$ cat config.mk
export PLATFORM = asap7
export DESIGN_NAME = spi_controller
export DESIGN_NICKNAME = d
export VERILOG_FILES = /design/src/rtl/spi_controller.sv
export SDC_FILE = /design/constraint.sdc
export NUM_CORES = 1
export LEC_CHECK = 0
export ABC_CLOCK_PERIOD_IN_PS = 351
export BUFFER_PORTS_ARGS = -buffer_cell BUFx4_ASAP7_75t_R
export CAP_MARGIN = 20
export CORE_ASPECT_RATIO = 0.9
export CORE_MARGIN = 0.75
export CORE_UTILIZATION = 55
export CORNER = TC
export CTS_CLUSTER_SIZE = 12
export DETAILED_ROUTE_END_ITERATION = 12
export PLACE_DENSITY = 0.81
export SYNTH_ARGS = -nofsm -noshare
export SYNTH_HDL_FRONTEND = slang
export SYNTH_SLANG_ARGS = --single-unit
$ cat constraint.sdc
# times in ps, capacitances in fF
create_clock -name clk_i -period 351 [get_ports clk_i]
set_clock_uncertainty 5 [all_clocks]
set_input_delay 52.65 -clock clk_i [delete_from_list [all_inputs] [get_ports clk_i]]
set_output_delay 52.65 -clock clk_i [all_outputs]
set_load 2 [all_outputs]
$ cat src/rtl/spi_controller.sv
// Byte-oriented SPI initiator: SCLK idles low, MSB first, CS held low across a burst
// until a byte flagged tx_last_i completes. All SPI timing comes from a half-period counter.
module spi_controller #(
    parameter int HALF_PERIOD = 8
) (
    input  logic       clk_i,
    input  logic       rst_ni,
    input  logic [7:0] tx_data_i,
    input  logic       tx_valid_i,
    input  logic       tx_last_i,
    output logic       tx_ready_o,
    output logic [7:0] rx_data_o,
    output logic       rx_stb_o,
    output logic       busy_o,
    output logic       spi_sclk_o,
    output logic       spi_mosi_o,
    input  logic       spi_miso_i,
    output logic       spi_cs_o
);

    localparam int SYNC_FF_COUNT = 2;
    localparam int CW = $clog2(HALF_PERIOD + 1);
    localparam logic [CW-1:0] HP_LAST = CW'(HALF_PERIOD - 1);

    typedef enum logic [2:0] {IDLE, SETUP, HIGH, LOW, WAIT_NEXT, HOLD, GAP} state_e;

    state_e                   state_q;
    logic [CW-1:0]            hp_cnt_q, hp_cnt_d;
    logic [2:0]               bit_cnt_q;
    logic [7:0]               tx_shift_q, rx_shift_q, rx_shift_d, rx_data_q;
    logic                     last_q, done_q, rx_stb_q, sclk_q, mosi_q, cs_q;
    logic [SYNC_FF_COUNT-1:0] miso_sync_q;
    logic                     hp_done, accept;

    // spi_miso_i is asynchronous to clk_i; only the last stage is ever used.
    always_ff @(posedge clk_i) begin
        if (!rst_ni) miso_sync_q <= '0;
        else         miso_sync_q <= {miso_sync_q[SYNC_FF_COUNT-2:0], spi_miso_i};
    end

    assign hp_done    = (hp_cnt_q == HP_LAST);
    assign hp_cnt_d   = hp_done ? '0 : hp_cnt_q + CW'(1);
    assign rx_shift_d = {rx_shift_q[6:0], miso_sync_q[SYNC_FF_COUNT-1]};
    assign tx_ready_o = (state_q == IDLE) || (state_q == WAIT_NEXT);
    assign accept     = tx_valid_i && tx_ready_o;

    // NOTE: every register here, shift registers included, is cleared by the synchronous
    // reset and updated only with non-blocking assignments so all state moves on one edge.
    always_ff @(posedge clk_i) begin
        if (!rst_ni) begin
            state_q    <= IDLE;
            hp_cnt_q   <= '0;
            bit_cnt_q  <= '0;
            tx_shift_q <= '0;
            rx_shift_q <= '0;
            rx_data_q  <= '0;
            last_q     <= 1'b0;
            done_q     <= 1'b0;
            rx_stb_q   <= 1'b0;
            sclk_q     <= 1'b0;
            mosi_q     <= 1'b0;
            cs_q       <= 1'b1;
        end else begin
            rx_stb_q <= 1'b0;
            case (state_q)
                IDLE, WAIT_NEXT: begin
                    if (accept) begin
                        tx_shift_q <= tx_data_i;
                        last_q     <= tx_last_i;
                        mosi_q     <= tx_data_i[7];
                        cs_q       <= 1'b0;
                        hp_cnt_q   <= '0;
                        state_q    <= SETUP;
                    end
                end
                SETUP: begin
                    hp_cnt_q <= hp_cnt_d;
                    if (hp_done) begin
                        sclk_q  <= 1'b1;
                        mosi_q  <= tx_shift_q[7];
                        state_q <= HIGH;
                    end
                end
                HIGH: begin
                    hp_cnt_q <= hp_cnt_d;
                    if (hp_done) begin
                        sclk_q     <= 1'b0;
                        rx_shift_q <= rx_shift_d;
                        tx_shift_q <= {tx_shift_q[6:0], 1'b0};
                        state_q    <= LOW;
                    end
                end
                LOW: begin
                    // done_q marks the strobe cycle that follows the eighth low phase.
                    if (done_q) begin
                        done_q  <= 1'b0;
                        state_q <= last_q ? HOLD : WAIT_NEXT;
                    end else begin
                        hp_cnt_q <= hp_cnt_d;
                        if (hp_done) begin
                            if (bit_cnt_q == 3'd7) begin
                                bit_cnt_q <= '0;
                                done_q    <= 1'b1;
                                rx_stb_q  <= 1'b1;
                                rx_data_q <= rx_shift_q;
                            end else begin
                                bit_cnt_q <= bit_cnt_q + 3'd1;
                                sclk_q    <= 1'b1;
                                mosi_q    <= tx_shift_q[7];
                                state_q   <= HIGH;
                            end
                        end
                    end
                end
                HOLD: begin
                    hp_cnt_q <= hp_cnt_d;
                    if (hp_done) begin
                        cs_q    <= 1'b1;
                        state_q <= GAP;
                    end
                end
                GAP: begin
                    hp_cnt_q <= hp_cnt_d;
                    if (hp_done) state_q <= IDLE;
                end
                default: state_q <= IDLE;
            endcase
        end
    end

    assign rx_data_o  = rx_data_q;
    assign rx_stb_o   = rx_stb_q;
    assign busy_o     = (state_q != IDLE);
    assign spi_sclk_o = sclk_q;
    assign spi_mosi_o = mosi_q;
    assign spi_cs_o   = cs_q;

endmodule

* Word-level counts from Yosys, hierarchy flattened
Cells that the tools add are included.
** Cells by class
- Bitwise operators :: 1
- Add/subtract/negate cells :: 2
- Mux-type cells :: 35
- Reductions and logical operators :: 22
- Eq/ne operators :: 18
** Operator list (number)
- $mux W3 :: 9
- $pmux W3 S6 :: 1
- $mux W8 :: 2
- $ne A2 B2 Y1 const B :: 8
- $pmux W8 S2 :: 1
- $mux W1 :: 15
- $eq A3 B3 Y1 const B :: 4
- $mux W4 :: 3
- $pmux W4 S3 :: 1
- $reduce_and A3 Y1 :: 4
- $reduce_and A6 Y1 :: 2
- $reduce_bool A3 Y1 :: 4
- $reduce_and A7 Y1 :: 1
- $eq A3 B2 Y1 const B :: 2
- $ne A3 B3 Y1 const B :: 2
- $pmux W1 S3 :: 2
- $reduce_and A2 Y1 :: 3
- $add A4 B1 Y4 const B :: 1
- $eq A4 B3 Y1 const B :: 1
- $reduce_and A4 Y1 :: 1
- $reduce_bool A2 Y1 :: 2
- $reduce_or A4 Y1 :: 1
- $add A3 B1 Y3 const B :: 1
- $eq A3 B1 Y1 const B :: 1
- other kinds (6) :: 6
** Storage, ports and cells
- Word-level logic and storage cells :: 91
- Bits in registers :: 42
- Output and inout port bits :: 14
- Input bits :: 13

* Logic depth before layout (Yosys ltp)
Gate-level depths: netlist (run 1).
- Depth after elaboration :: 5
- Gate-level depth with buffers :: 8

* Worst setup path before layout (run 1)
OpenSTA, ideal clock, no wires.
- Kind :: register to register
- From :: register hp_cnt_q[1]
- To :: register rx_data_q[7] (netlist: rx_data_o[7])
- Required time :: 325.2 ps
- Cell stages (with the launch flop) :: 8
- Arrival :: 269.7 ps
- Setup slack :: 55.5 ps
- Period minus slack after synthesis :: 295.5 ps
- Cells stage by stage :: DFFHQNx1 OR2x2 OR3x1 BUFx6f OR5x1 OR2x2 BUFx6f OAI22x1
** On the way
- Longest elaborated chain between the ends :: 2
** Ends and longest elaborated chain
- start: declaration :: RTL line 28 : logic [CW-1:0] hp_cnt_q, hp_cnt_d;
- start signal: assignment :: RTL line 77 : hp_cnt_q <= hp_cnt_d;
- start signal: assignment :: RTL line 85 : hp_cnt_q <= hp_cnt_d;
- start signal: assignment :: RTL line 99 : hp_cnt_q <= hp_cnt_d;
- $eq A4 B3 Y1 :: RTL line 41 : assign hp_done = (hp_cnt_q == HP_LAST);
- $reduce_and A4 Y1 (no line)
- end signal: assignment :: RTL line 105 : rx_data_q <= rx_shift_q;
- end: declaration :: RTL line 30 : logic [7:0] tx_shift_q, rx_shift_q, rx_shift_d, rx_data_q;
No other way between the ends.
A chain may end at the register's enable or synchronous reset.

* Worst setup path after layout (run 1)
- From :: register done_q
- To :: register rx_data_q[4] (netlist: rx_data_o[4])
** On the way
- Longest elaborated chain between the ends :: 2
** Ends and longest elaborated chain
- start: declaration :: RTL line 31 : logic last_q, done_q, rx_stb_q, sclk_q, mosi_q, cs_q;
- start signal: assignment :: RTL line 58 : done_q <= 1'b0;
- start signal: assignment :: RTL line 96 : done_q <= 1'b0;
- start signal: assignment :: RTL line 103 : done_q <= 1'b1;
- $not A1 Y1 (no line)
- $reduce_and A4 Y1 (no line)
No other way between the ends.

==> results of run 1 <==
==> cells in the mapped netlist <==
cell type,count
DFFHQNx1,42
INVx1,32
OA211x2,24
NAND2x1,22
AO21x1,13
NOR2x1,11
OAI22x1,8
AND2x2,7
BUFx2,6
OR3x1,6
AND3x1,5
OA21x2,4
OR5x1,4
BUFx3,3
BUFx6f,3
OAI21x1,3
AO32x1,2
AOI21x1,2
NAND2x2,2
OR2x2,2
OR4x1,2
XOR2x2,2
AND5x1,1
AO211x2,1
AO22x1,1
AOI211x1,1
AOI221x1,1
INVx2,1
MAJx2,1
NOR3x1,1
OR4x2,1
XNOR2x2,1
==> stage by stage <==
stage                     total power [mW]  hold WS [ps]  setup slack, ps
after floorplan                      0.332          43.5             55.5
after global placement               0.358          46.7             55.9
after detailed placement             0.359          47.4             51.4
after CTS                            0.447          12.8             43.2
after global routing                 0.461          8.93             35.3
final                                0.446          14.2             41.3
==> cell type report <==
cell class                 instances  area [sq um]  area share, %
multi-input combinational        128          13.7           41.5
sequential                        42          12.2           37.2
timing repair buffer              32          3.18           9.64
inverter                          33          1.46           4.42
tap                               50          1.46           4.42
clock buffer                       7         0.875           2.65
clock inverter                     1        0.0729          0.221
==> worst max-delay path: stages (launching register included) <==
cell and delay [ps]:
DFFHQNx1 82, INVx1 23, OR4x1 50, OR5x1 62, OR2x2 49, OAI22x1 21
==> power by group <==
group | switching (mW) | leakage, nW | internal, mW | total, mW
logic | 0.0832 | 18.8 | 0.0786 | 0.162
registers | 0.0163 | 9.30 | 0.175 | 0.191
clock network | 0.0463 | 1.20 | 0.0467 | 0.0930
==> how the worst min path moves through the flow <==
stage               depth (start not counted)      startpoint              to  slack [ps]
floorplan                                   1  miso_sync_q[0]  miso_sync_q[1]          44
global placement                            1  miso_sync_q[0]  miso_sync_q[1]          47
detailed placement                          1  miso_sync_q[0]  miso_sync_q[1]          47
CTS                                         2      spi_miso_i  miso_sync_q[0]          13
global route                                2      spi_miso_i  miso_sync_q[0]           9
finish                                      2      spi_miso_i  miso_sync_q[0]          14
==> cells in the final DEF, fill, tap and decap left out, types with 3 or more instances in the layout <==
cell      netlist  final
NAND2x1        22     22
BUFx3           3      6
OA211x2        24     24
OR5x1           4      4
AO21x1         13     13
AND3x1          5      5
AND2x2          7      7
NOR2x1         11     11
BUFx2           6      6
OAI21x1         3      3
INVx1          32     32
OAI22x1         8      8
OR3x1           6      6
DFFHQNx1       42     42
BUFx4           0     26
OA21x2          4      4
==> sequential cells by signal, summed over array words and instances, names as in the netlist <==
signal / flops
last_q: 1
spi_sclk_o: 1
spi_cs_o: 1
done_q: 1
hp_cnt_q: 4
tx_shift_q: 8
spi_mosi_o: 1
rx_stb_o: 1
state_q: 3
rx_data_o: 8
miso_sync_q: 2
rx_shift_q: 8
bit_cnt_q: 3
==> cells by family after synthesis <==
logic type	share of synthesized area (%)
compound gates	24.8
xor+xnor	1.69
fa+ha+maj	0.460
buf+inv	9.10
flops	42.9
simple gates	21.0
==> per-layer routing <==
metal / vias to the layer above / track usage [%]
M7: - / 0
M6: 0 / 0
M5: 0 / 2.45
M4: 17 / 3.09
M3: 74 / 14.0
M2: 991 / 18.0
M1: 788 / -
==> Flow_metrics.wiki, run 1 <==
{| class="wikitable"
! Metric !! Value
|-
| Outcome || completed
|-
| Final count of negative-setup-slack endpoints || 0
|-
| Mapped Cells || 215
|-
| Die Ht || 8.33 um
|-
| Final worst path period share || 88.2%
|-
| Die area || 75.7 sq um
|-
| Post-cts resize count || 0
|-
| Unrepaired setup endpoints after global routing || no
|-
| Total count of hold-check failures in the final report || 0
|-
| # rows || 25
|-
| Combined area of all synthesized cells || 28.5 sq um
|-
| Number of global-route vias before repair || 1742
|-
| Number of cell instances on the worst register-to-register path || 5
|-
| Number of standard cells in the layout, taps in and fillers out || 293
|-
| Uppermost signal routing layer after detailed routing || M5
|-
| Biggest area consumer among synthesized cells || DFFHQNx1
|-
| Length of routed M4 wiring || 34 um
|-
| Fmax || 3.23 GHz
|-
| Final TNS setup || 0 ps
|-
| Effective utilization at floorplan || 55.9%
|-
| Timing startpoint of the critical path || done_q
|-
| Final Instance Area || 33.0 sq um
|-
| Total of buffers placed on input and output ports || 26
|-
| Seq/Total Area, Yosys || 42.9%
|-
| Leakage || 29.3 nW
|-
| Share of Yosys cell area claimed by the top area cell type || 42.9%
|-
| Sort of element at the start of the critical path || flop
|-
| Maximum vdd drop || 3490 uV
|-
| Main area contributors after synthesis || DFFHQNx1 (43%), OA211x2 (9.8%), NAND2x1 (6.7%), INVx1 (4.9%), OAI22x1 (4.1%)
|-
| Antenna diode count || 0
|-
| Utilization of the core after routing || 64.6%
|-
| H-Tree Depth || 2
|-
| Pins Over Slew Limit || 0
|-
| Root buffer selected by CTS || BUFx2
|-
| Number of iterations in the first detailed-routing pass || 3
|-
| Clock input transition at the sequential cells of the worst setup and hold paths || 39 ps
|-
| Drt drc || 0
|-
| Detailed placement HPWL || 309 um
|-
| WP data required || 386 ps
|-
| Width of the die || 9.09 um
|-
| Endpoint kind of the worst setup timing path || flop
|-
| DR iter-0 viols || 31
|-
| Post-CTS Setup Inserts || 0
|-
| M2 wire length || 183 um
|-
| Number of max-capacitance violations reported || 0
|-
| Net count of the mapped netlist || 228
|-
| Top-Level Pins || 27
|-
| End of the critical path || rx_data_o[4]
|-
| Grt ovf || 0
|-
| Layout Nets || 255
|-
| Growth of design area from synthesis to finish || 15.6%
|-
| Startpoint of the worst register-to-register path || done_q
|-
| M3 WL || 199 um
|-
| Slew of the pin with the lowest slew margin || 118 ps
|-
| Core box area || 51.0 sq um
|-
| Post-synthesis sequential element count || 42
|-
| Count of distinct cell types in the synthesized netlist || 32
|-
| Crit path DAT || 344 ps
|-
| DR WL/cell || 1.45 um
|-
| Placed cell count || 285
|-
| Max-slew headroom at the worst pin || 63.1%
|-
| Total of warnings raised by yosys || 1
|-
| Path type of the worst min-delay path || input port to flop
|-
| Layout fillers || 266
|-
| P per Cell Area || 13500 mW/mm^2
|-
| Proportion of layout cells with a drive suffix above 1 || 35.4%
|-
| Maximum number of pins on one net before global-route repair || 32
|-
| Vias after detailed routing || 1870
|-
| Register-to-register setup slack || 41 ps
|-
| Wire length of the first global-routing pass || 737 um
|-
| Post-CTS Hold Buffers || 0
|-
| Worst flop-to-flop path endpoint || rx_data_o[4]
|-
| Crit Path Category || flop to flop
|-
| CTS tree || built
|-
| Clock buffer count from CTS || 5
|-
| Clock Sinks || 42
|-
| Cell Area, Placed || 32.0 sq um
|-
| Mean post-synth cell area || 0.133 sq um
|-
| Total routing usage reported by global routing || 7.69%
|-
| Clock latency on the worst-skew pair || 55 ps
|-
| Routed wire length || 426 um
|-
| Period minus WS final || 310 ps
|-
| Ratio of routed vias to standard cells || 6.38
|-
| RePlAce Congestion || 0.498
|-
| Largest fanout of any net on the critical path || 9
|-
| Maximum number of buffers from clock root to sink || 2
|-
| Remaining antenna violation count after routing || 0
|}
No activity file was read; power rests on OpenSTA's default activity.
==> inputs of run 2 (changes only) <==
--- a/config.mk
+++ b/config.mk
@@ -5,7 +5,7 @@
 export SDC_FILE = /design/constraint.sdc
 export NUM_CORES = 1
 export LEC_CHECK = 0
-export ABC_CLOCK_PERIOD_IN_PS = 351
+export ABC_CLOCK_PERIOD_IN_PS = 310
 export BUFFER_PORTS_ARGS = -buffer_cell BUFx4_ASAP7_75t_R
 export CAP_MARGIN = 20
 export CORE_ASPECT_RATIO = 0.9
==> constraint.sdc (replaced) <==
# times in ps, capacitances in fF
create_clock -name clk_i -period 310 [get_ports clk_i]
set_clock_uncertainty 5 [all_clocks]
set_input_delay 46.5 -clock clk_i [delete_from_list [all_inputs] [get_ports clk_i]]
set_output_delay 46.5 -clock clk_i [all_outputs]
set_load 2 [all_outputs]
==> run 2 against run 1 <==
Effect of this change: non-clock buffer count rose by 3; cell count rose by 1.0%; combinational power rose by 17%; sequential share of layout area rose by 0.082 points; worst setup slack got worse by 26 ps; fmax rose by 5.2%; count of clock-buffer cells in the layout fell by 2; die area did not move; critical path type unchanged; largest cell class unchanged.
==> Flow_metrics.wiki, run 2 (synthesis results as in run 1) <==
{| class="wikitable"
! Metric !! Value
|-
| Outcome || completed (unchanged)
|-
| Path type of the worst min-delay path || input port to flop (unchanged)
|-
| Total of buffers placed on input and output ports || 26 (unchanged)
|-
| H-Tree Depth || 2 (unchanged)
|-
| Post-route total power || 0.483 mW (was 0.446 mW)
|-
| Utilization of the core after routing || 64.5% (was 64.6%)
|-
| Period minus WS final || 294 ps (was 310 ps)
|-
| Root buffer selected by CTS || BUFx2 (unchanged)
|-
| Maximum vdd drop || 3610 uV (was 3490 uV)
|-
| Crit path DAT || 329 ps (was 344 ps)
|-
| Clock input transition at the sequential cells of the worst setup and hold paths || 43 ps (was 39 ps)
|-
| Core box area || 51.0 sq um (unchanged)
|-
| WP data required || 344 ps (was 386 ps)
|-
| Slew of the pin with the lowest slew margin || 119 ps (was 118 ps)
|-
| Worst hold path startpoint || spi_miso_i (unchanged)
|-
| CTS tree || built (unchanged)
|-
| Most common library cell in the layout ignoring fill and taps || DFFHQNx1 (unchanged)
|-
| Clock Sinks || 42 (unchanged)
|-
| Number of cell instances on the worst register-to-register path || 5 (unchanged)
|-
| Endpoint kind of the worst setup timing path || flop (unchanged)
|-
| Pins Over Slew Limit || 0 (unchanged)
|-
| Grt ovf || 0 (unchanged)
|-
| Leakage || 29.2 nW (was 29.3 nW)
|-
| Sort of element at the start of the critical path || flop (unchanged)
|-
| Die area || 75.7 sq um (unchanged)
|-
| Post-cts resize count || 0 (unchanged)
|-
| DR WL/cell || 1.48 um (was 1.45 um)
|-
| Fraction of power spent switching nets || 35.4% (was 32.7%)
|-
| Worst flop-to-flop path endpoint || rx_data_o[1] (was rx_data_o[4])
|-
| Wire length of the first global-routing pass || 758 um (was 737 um)
|-
| Remaining antenna violation count after routing || 0 (unchanged)
|-
| Total count of hold-check failures in the final report || 0 (unchanged)
|-
| Crit Path Category || flop to flop (unchanged)
|-
| Share of power burned in the clock network || 16.1% (was 20.9%)
|-
| Largest fanout of any net on the critical path || 9 (unchanged)
|-
| Unrepaired setup endpoints after global routing || no (unchanged)
|-
| Fmax || 3.40 GHz (was 3.23 GHz)
|-
| Clock latency on the worst-skew pair || 56 ps (was 55 ps)
|-
| Timing startpoint of the critical path || hp_cnt_q[1] (was done_q)
|-
| Final worst path period share || 94.9% (was 88.2%)
|-
| Effective utilization at floorplan || 55.9% (unchanged)
|-
| Power share of the combinational group || 39.0% (was 36.3%)
|-
| Clock buffer count from CTS || 5 (unchanged)
|-
| Top library cells by usage in the layout, fill and taps aside || DFFHQNx1 (42), INVx1 (32), BUFx4 (26) (unchanged)
|-
| Final TNS setup || 0 ps (unchanged)
|-
| P per Cell Area || 14700 mW/mm^2 (was 13500 mW/mm^2)
|-
| Die Ht || 8.33 um (unchanged)
|-
| Growth of design area from synthesis to finish || 15.3% (was 15.6%)
|-
| Top-Level Pins || 27 (unchanged)
|-
| Total routing usage reported by global routing || 7.90% (was 7.69%)
|-
| # rows || 25 (unchanged)
|-
| DR iter-0 viols || 48 (was 31)
|-
| Routed wire length || 438 um (was 426 um)
|-
| Number of global-route vias before repair || 1787 (was 1742)
|-
| End of the critical path || rx_data_o[1] (was rx_data_o[4])
|-
| Startpoint of the worst register-to-register path || hp_cnt_q[1] (was done_q)
|-
| Layout Nets || 258 (was 255)
|-
| Drt drc || 0 (unchanged)
|-
| Width of the die || 9.09 um (unchanged)
|-
| Ratio of routed vias to standard cells || 6.40 (was 6.38)
|-
| Proportion of layout cells with a drive suffix above 1 || 36.2% (was 35.4%)
|-
| Post-CTS Hold Buffers || 0 (unchanged)
|-
| Net switching component of the power || 0.171 mW (was 0.146 mW)
|-
| Vias after detailed routing || 1894 (was 1870)
|-
| Share of power burned in registers || 44.8% (was 42.9%)
|-
| Maximum number of buffers from clock root to sink || 2 (unchanged)
|-
| RePlAce Congestion || 0.504 (was 0.498)
|-
| Maximum number of pins on one net before global-route repair || 32 (unchanged)
|-
| Internal power || 0.312 mW (was 0.300 mW)
|-
| Number of iterations in the first detailed-routing pass || 2 (was 3)
|-
| Detailed placement HPWL || 317 um (was 309 um)
|-
| Post-CTS Setup Inserts || 0 (unchanged)
|-
| Final count of negative-setup-slack endpoints || 0 (unchanged)
|-
| Register-to-register setup slack || 16 ps (was 41 ps)
|-
| Antenna diode count || 0 (unchanged)
|-
| Number of max-capacitance violations reported || 0 (unchanged)
|-
| Max-slew headroom at the worst pin || 62.7% (was 63.1%)
|}
-- run 2: stage by stage --
stage          hold slack, ps  worst slack [ps]  instance area [sq um]  std cells
2_1_floorplan            43.5              14.5                   28.5        215
3_3_place_gp             47.5              27.6                   32.3        288
3_5_place_dp             47.5              24.7                   32.3        288
4_1_cts                  4.24              15.7                   32.9        296
5_1_grt                 0.243              9.33                   32.9        296
6_report                 4.66              15.7                   32.9        296
-- run 2: per-layer routing --
metal	vias to the layer above	routed length, um	GRT usage [%]
M7	-	0	0
M6	0	0	0
M5	0	10	2.45
M4	16	32	2.47
M3	74	221	15.5
M2	1010	173	17.9
M1	794	-	-
-- run 2: final cells by class --
class,count,area [sq um]
clock inverters,3,0.248
clock buffers,5,0.365
well taps,50,1.46
flip-flops and latches,42,12.2
multi-input cells,128,13.7
fillers,278,18.1
repair buffers,35,3.44
inverters,33,1.46
-- run 2: worst min path at each step --
| stage | cells after the start | end | slack, ps |
|---|---|---|---|
| floorplan | 1 | miso_sync_q[1] | 44 |
| detailed placement | 1 | rx_data_o[3] | 48 |
| finish | 2 | miso_sync_q[0] | 5 |
| CTS | 2 | miso_sync_q[0] | 4 |
| global route | 2 | miso_sync_q[0] | 0.2 |
| global placement | 1 | rx_data_o[7] | 48 |
-- run 2: worst max-delay path, cell delays in order, from the launching register on --
cell      delay [ps]
DFFHQNx1          72
OR2x2             36
OR3x1             36
OR5x1             59
OR2x2             48
OAI22x1           21
-- run 2: power groups by stage --
stage	registers (mW)	logic (mW)	clock network, mW
2_1_floorplan	0.221	0.156	0
3_3_place_gp	0.224	0.187	0
3_5_place_dp	0.224	0.188	0
4_1_cts	0.217	0.189	0.0779
5_1_grt	0.219	0.198	0.0823
6_report	0.217	0.189	0.0780
==> inputs of run 3 (changes only) <==
--- a/config.mk
+++ b/config.mk
@@ -15,6 +15,7 @@
 export CTS_CLUSTER_SIZE = 12
 export DETAILED_ROUTE_END_ITERATION = 12
 export PLACE_DENSITY = 0.81
+export SETUP_SLACK_MARGIN = 30.0
 export SYNTH_ARGS = -nofsm -noshare
 export SYNTH_HDL_FRONTEND = slang
 export SYNTH_SLANG_ARGS = --single-unit
==> run 3 against run 2 <==
Effect of this change: die area unchanged; count of clock-buffer cells in the layout increased by 3; critical endpoint is now rx_data_o[6]; largest power group unchanged; critical path type unchanged; highest routed layer unchanged; clock power increased by 56%; first-iteration DRC count decreased by 13%; total power increased by 11%.
==> Flow_metrics.wiki, run 3 (synthesis results as in run 1) <==
{| class="wikitable"
! Metric !! Value
|-
| Outcome || completed (unchanged)
|-
| Clock latency on the worst-skew pair || 56 ps (about the same)
|-
| Crit path DAT || 311 ps (was 329 ps)
|-
| Die Ht || 8.33 um (unchanged)
|-
| Endpoint kind of the worst setup timing path || flop (unchanged)
|-
| M3 routing resource usage after global routing || 15.6% (was 15.5%)
|-
| Worst slack at placement || 29.4 ps (was 24.7 ps)
|-
| Number of iterations in the first detailed-routing pass || 2 (unchanged)
|-
| Growth of design area from synthesis to finish || 20.8% (was 15.3%)
|-
| Detailed placement HPWL || 317 um (about the same)
|-
| Layout fillers || 256 (was 278)
|-
| RePlAce Congestion || 0.502 (was 0.504)
|-
| Period minus WS final || 277 ps (was 294 ps)
|-
| Top library cells by usage in the layout, fill and taps aside || DFFHQNx1 (42), INVx1 (32), BUFx4 (26) (unchanged)
|-
| Proportion of layout cells with a drive suffix above 1 || 38.8% (was 36.2%)
|-
| DR iter-0 viols || 42 (was 48)
|-
| Critical Path, Cell by Cell || OR2x2 > OR3x2 > OR5x1 > OR2x2 > OAI22x1 (was OR2x2 > OR3x1 > OR5x1 > OR2x2 > OAI22x1)
|-
| Die area || 75.7 sq um (unchanged)
|-
| Clock input transition at the sequential cells of the worst setup and hold paths || 41 ps (was 43 ps)
|-
| Core box area || 51.0 sq um (unchanged)
|-
| Number of cell instances on the worst register-to-register path || 5 (unchanged)
|-
| Kind of cell adding the most delay to the critical path || simple AND/OR/NAND/NOR gates (unchanged)
|-
| Total of buffers placed on input and output ports || 26 (unchanged)
|-
| Total count of hold-check failures in the final report || 0 (unchanged)
|-
| Largest fanout of any net on the critical path || 5 (was 9)
|-
| Vias after detailed routing || 1948 (was 1894)
|-
| Startpoint of the worst register-to-register path || hp_cnt_q[1] (unchanged)
|-
| Final count of negative-setup-slack endpoints || 0 (unchanged)
|-
| CTS tree || built (unchanged)
|-
| P per Cell Area || 15600 mW/mm^2 (was 14700 mW/mm^2)
|-
| Wire length of the first global-routing pass || 762 um (was 758 um)
|-
| Pins Over Slew Limit || 0 (unchanged)
|-
| Global routing M4 resource utilization || 2.36% (was 2.47%)
|-
| Hold Crit Endpoint || miso_sync_q[0] (unchanged)
|-
| Peak per-stage delay on the critical path || 65 ps (was 72 ps)
|-
| Total routing usage reported by global routing || 7.92% (was 7.90%)
|-
| Clock buffer count from CTS || 5 (unchanged)
|-
| Sequential cell area || 12.2 sq um (unchanged)
|-
| DR WL/cell || 1.51 um (was 1.48 um)
|-
| Number of standard cells in the layout, taps in and fillers out || 305 (was 296)
|-
| Max-slew headroom at the worst pin || 63.1% (was 62.7%)
|-
| Antenna diode count || 0 (unchanged)
|-
| Effective utilization at floorplan || 55.9% (unchanged)
|-
| Most common library cell in the layout ignoring fill and taps || DFFHQNx1 (unchanged)
|-
| Worst flop-to-flop path endpoint || rx_data_o[6] (was rx_data_o[1])
|-
| Maximum number of pins on one net before global-route repair || 32 (unchanged)
|-
| Routed wire length || 460 um (was 438 um)
|-
| Maximum vdd drop || 3550 uV (was 3610 uV)
|-
| Drt drc || 0 (unchanged)
|-
| Final worst path period share || 89.4% (was 94.9%)
|-
| M2 Resource Use GR || 17.9% (about the same)
|-
| Area of the multi-input gates || 13.9 sq um (was 13.7 sq um)
|-
| Unrepaired setup endpoints after global routing || yes (was no)
|-
| Top-Level Pins || 27 (unchanged)
|-
| Ratio of routed vias to standard cells || 6.39 (was 6.40)
|-
| Remaining antenna violation count after routing || 0 (unchanged)
|-
| Number of max-capacitance violations reported || 0 (unchanged)
|-
| # rows || 25 (unchanged)
|-
| Leakage || 32.4 nW (was 29.2 nW)
|-
| WP data required || 344 ps (about the same)
|-
| Post-route total power || 0.537 mW (was 0.483 mW)
|-
| Root buffer selected by CTS || BUFx2 (unchanged)
|-
| Layout Nets || 267 (was 258)
|-
| Width of the die || 9.09 um (unchanged)
|-
| Placed cell count || 290 (was 288)
|-
| Sort of element at the start of the critical path || flop (unchanged)
|-
| Post-CTS Hold Buffers || 0 (unchanged)
|-
| Maximum number of buffers from clock root to sink || 2 (unchanged)
|-
| H-Tree Depth || 2 (unchanged)
|-
| Grt ovf || 0 (unchanged)
|-
| Final WS setup || 33.0 ps (was 15.7 ps)
|-
| Final TNS setup || 0 ps (unchanged)
|-
| Cell seen most often among critical-path stages || OR2x2 (unchanged)
|-
| Register-to-register setup slack || 33 ps (was 16 ps)
|-
| Clock Sinks || 42 (unchanged)
|-
| Fmax || 3.61 GHz (was 3.40 GHz)
|-
| Path type of the worst min-delay path || input port to flop (unchanged)
|-
| Number of global-route vias before repair || 1817 (was 1787)
|-
| Number of instances on the worst hold path || 2 (unchanged)
|-
| Layer with the highest usage || M2 (unchanged)
|-
| Crit Path Category || flop to flop (unchanged)
|-
| Worst hold path startpoint || spi_miso_i (unchanged)
|-
| Slew of the pin with the lowest slew margin || 118 ps (was 119 ps)
|-
| Max stage delay cell, worst path || OR5x1 (was DFFHQNx1)
|-
| Number of buffer and inverter stages on the critical path || 0 (unchanged)
|}
-- run 3: worst max-delay path by stage --
stage	startpoint	end	slack (ps)	cells after the start
2_1_floorplan	done_q	rx_data_o[7]	25	6
3_3_place_gp	hp_cnt_q[0]	rx_data_o[6]	35	5
3_5_place_dp	hp_cnt_q[0]	done_q	29	5
4_1_cts	hp_cnt_q[0]	rx_data_o[5]	31	5
5_1_grt	hp_cnt_q[1]	rx_data_o[0]	27	5
6_report	hp_cnt_q[1]	rx_data_o[6]	33	5
-- run 3: layout make-up --
class	count	area share [%]
clock buffers	8	3.26
inverters	33	4.23
multi-input cells	129	40.4
flip-flops and latches	42	35.6
well taps	50	4.23
repair buffers	43	12.3
-- run 3: metal layers --
metal	wire length (um)	part of all wire (%)	up-vias
M7	0	0	-
M6	0	0	0
M5	11	2.4	0
M4	27	5.9	18
M3	232	50	84
M2	188	41	1033
M1	-	-	813
-- run 3: stage by stage --
stage	util, %	instance area, sq um	hold slack, ps
after global placement	63.7	32.5	47.3
after CTS	66.1	33.7	4.87
after global routing	67.5	34.4	1.85
final	67.5	34.4	5.85
after detailed placement	63.7	32.5	47.8
after floorplan	-	28.6	43.5
-- run 3: what timing repair did --
action                                  4_1_cts  5_1_grt
cloned                                        0        1
pin swaps                                     0        5
gates resized for setup                       1        5
setup buffers                                 0        6
endpoints found under the setup margin        9       21
-- run 3: report_power, final --
| part | switching [mW] | total, mW | leakage, nW | internal, mW |
|---|---|---|---|---|
| Sequential | 0.0160 | 0.214 | 9.30 | 0.198 |
| Combinational | 0.101 | 0.201 | 21.6 | 0.101 |
| Clock | 0.0539 | 0.122 | 1.50 | 0.0676 |
| Total | 0.171 | 0.537 | 32.4 | 0.366 |
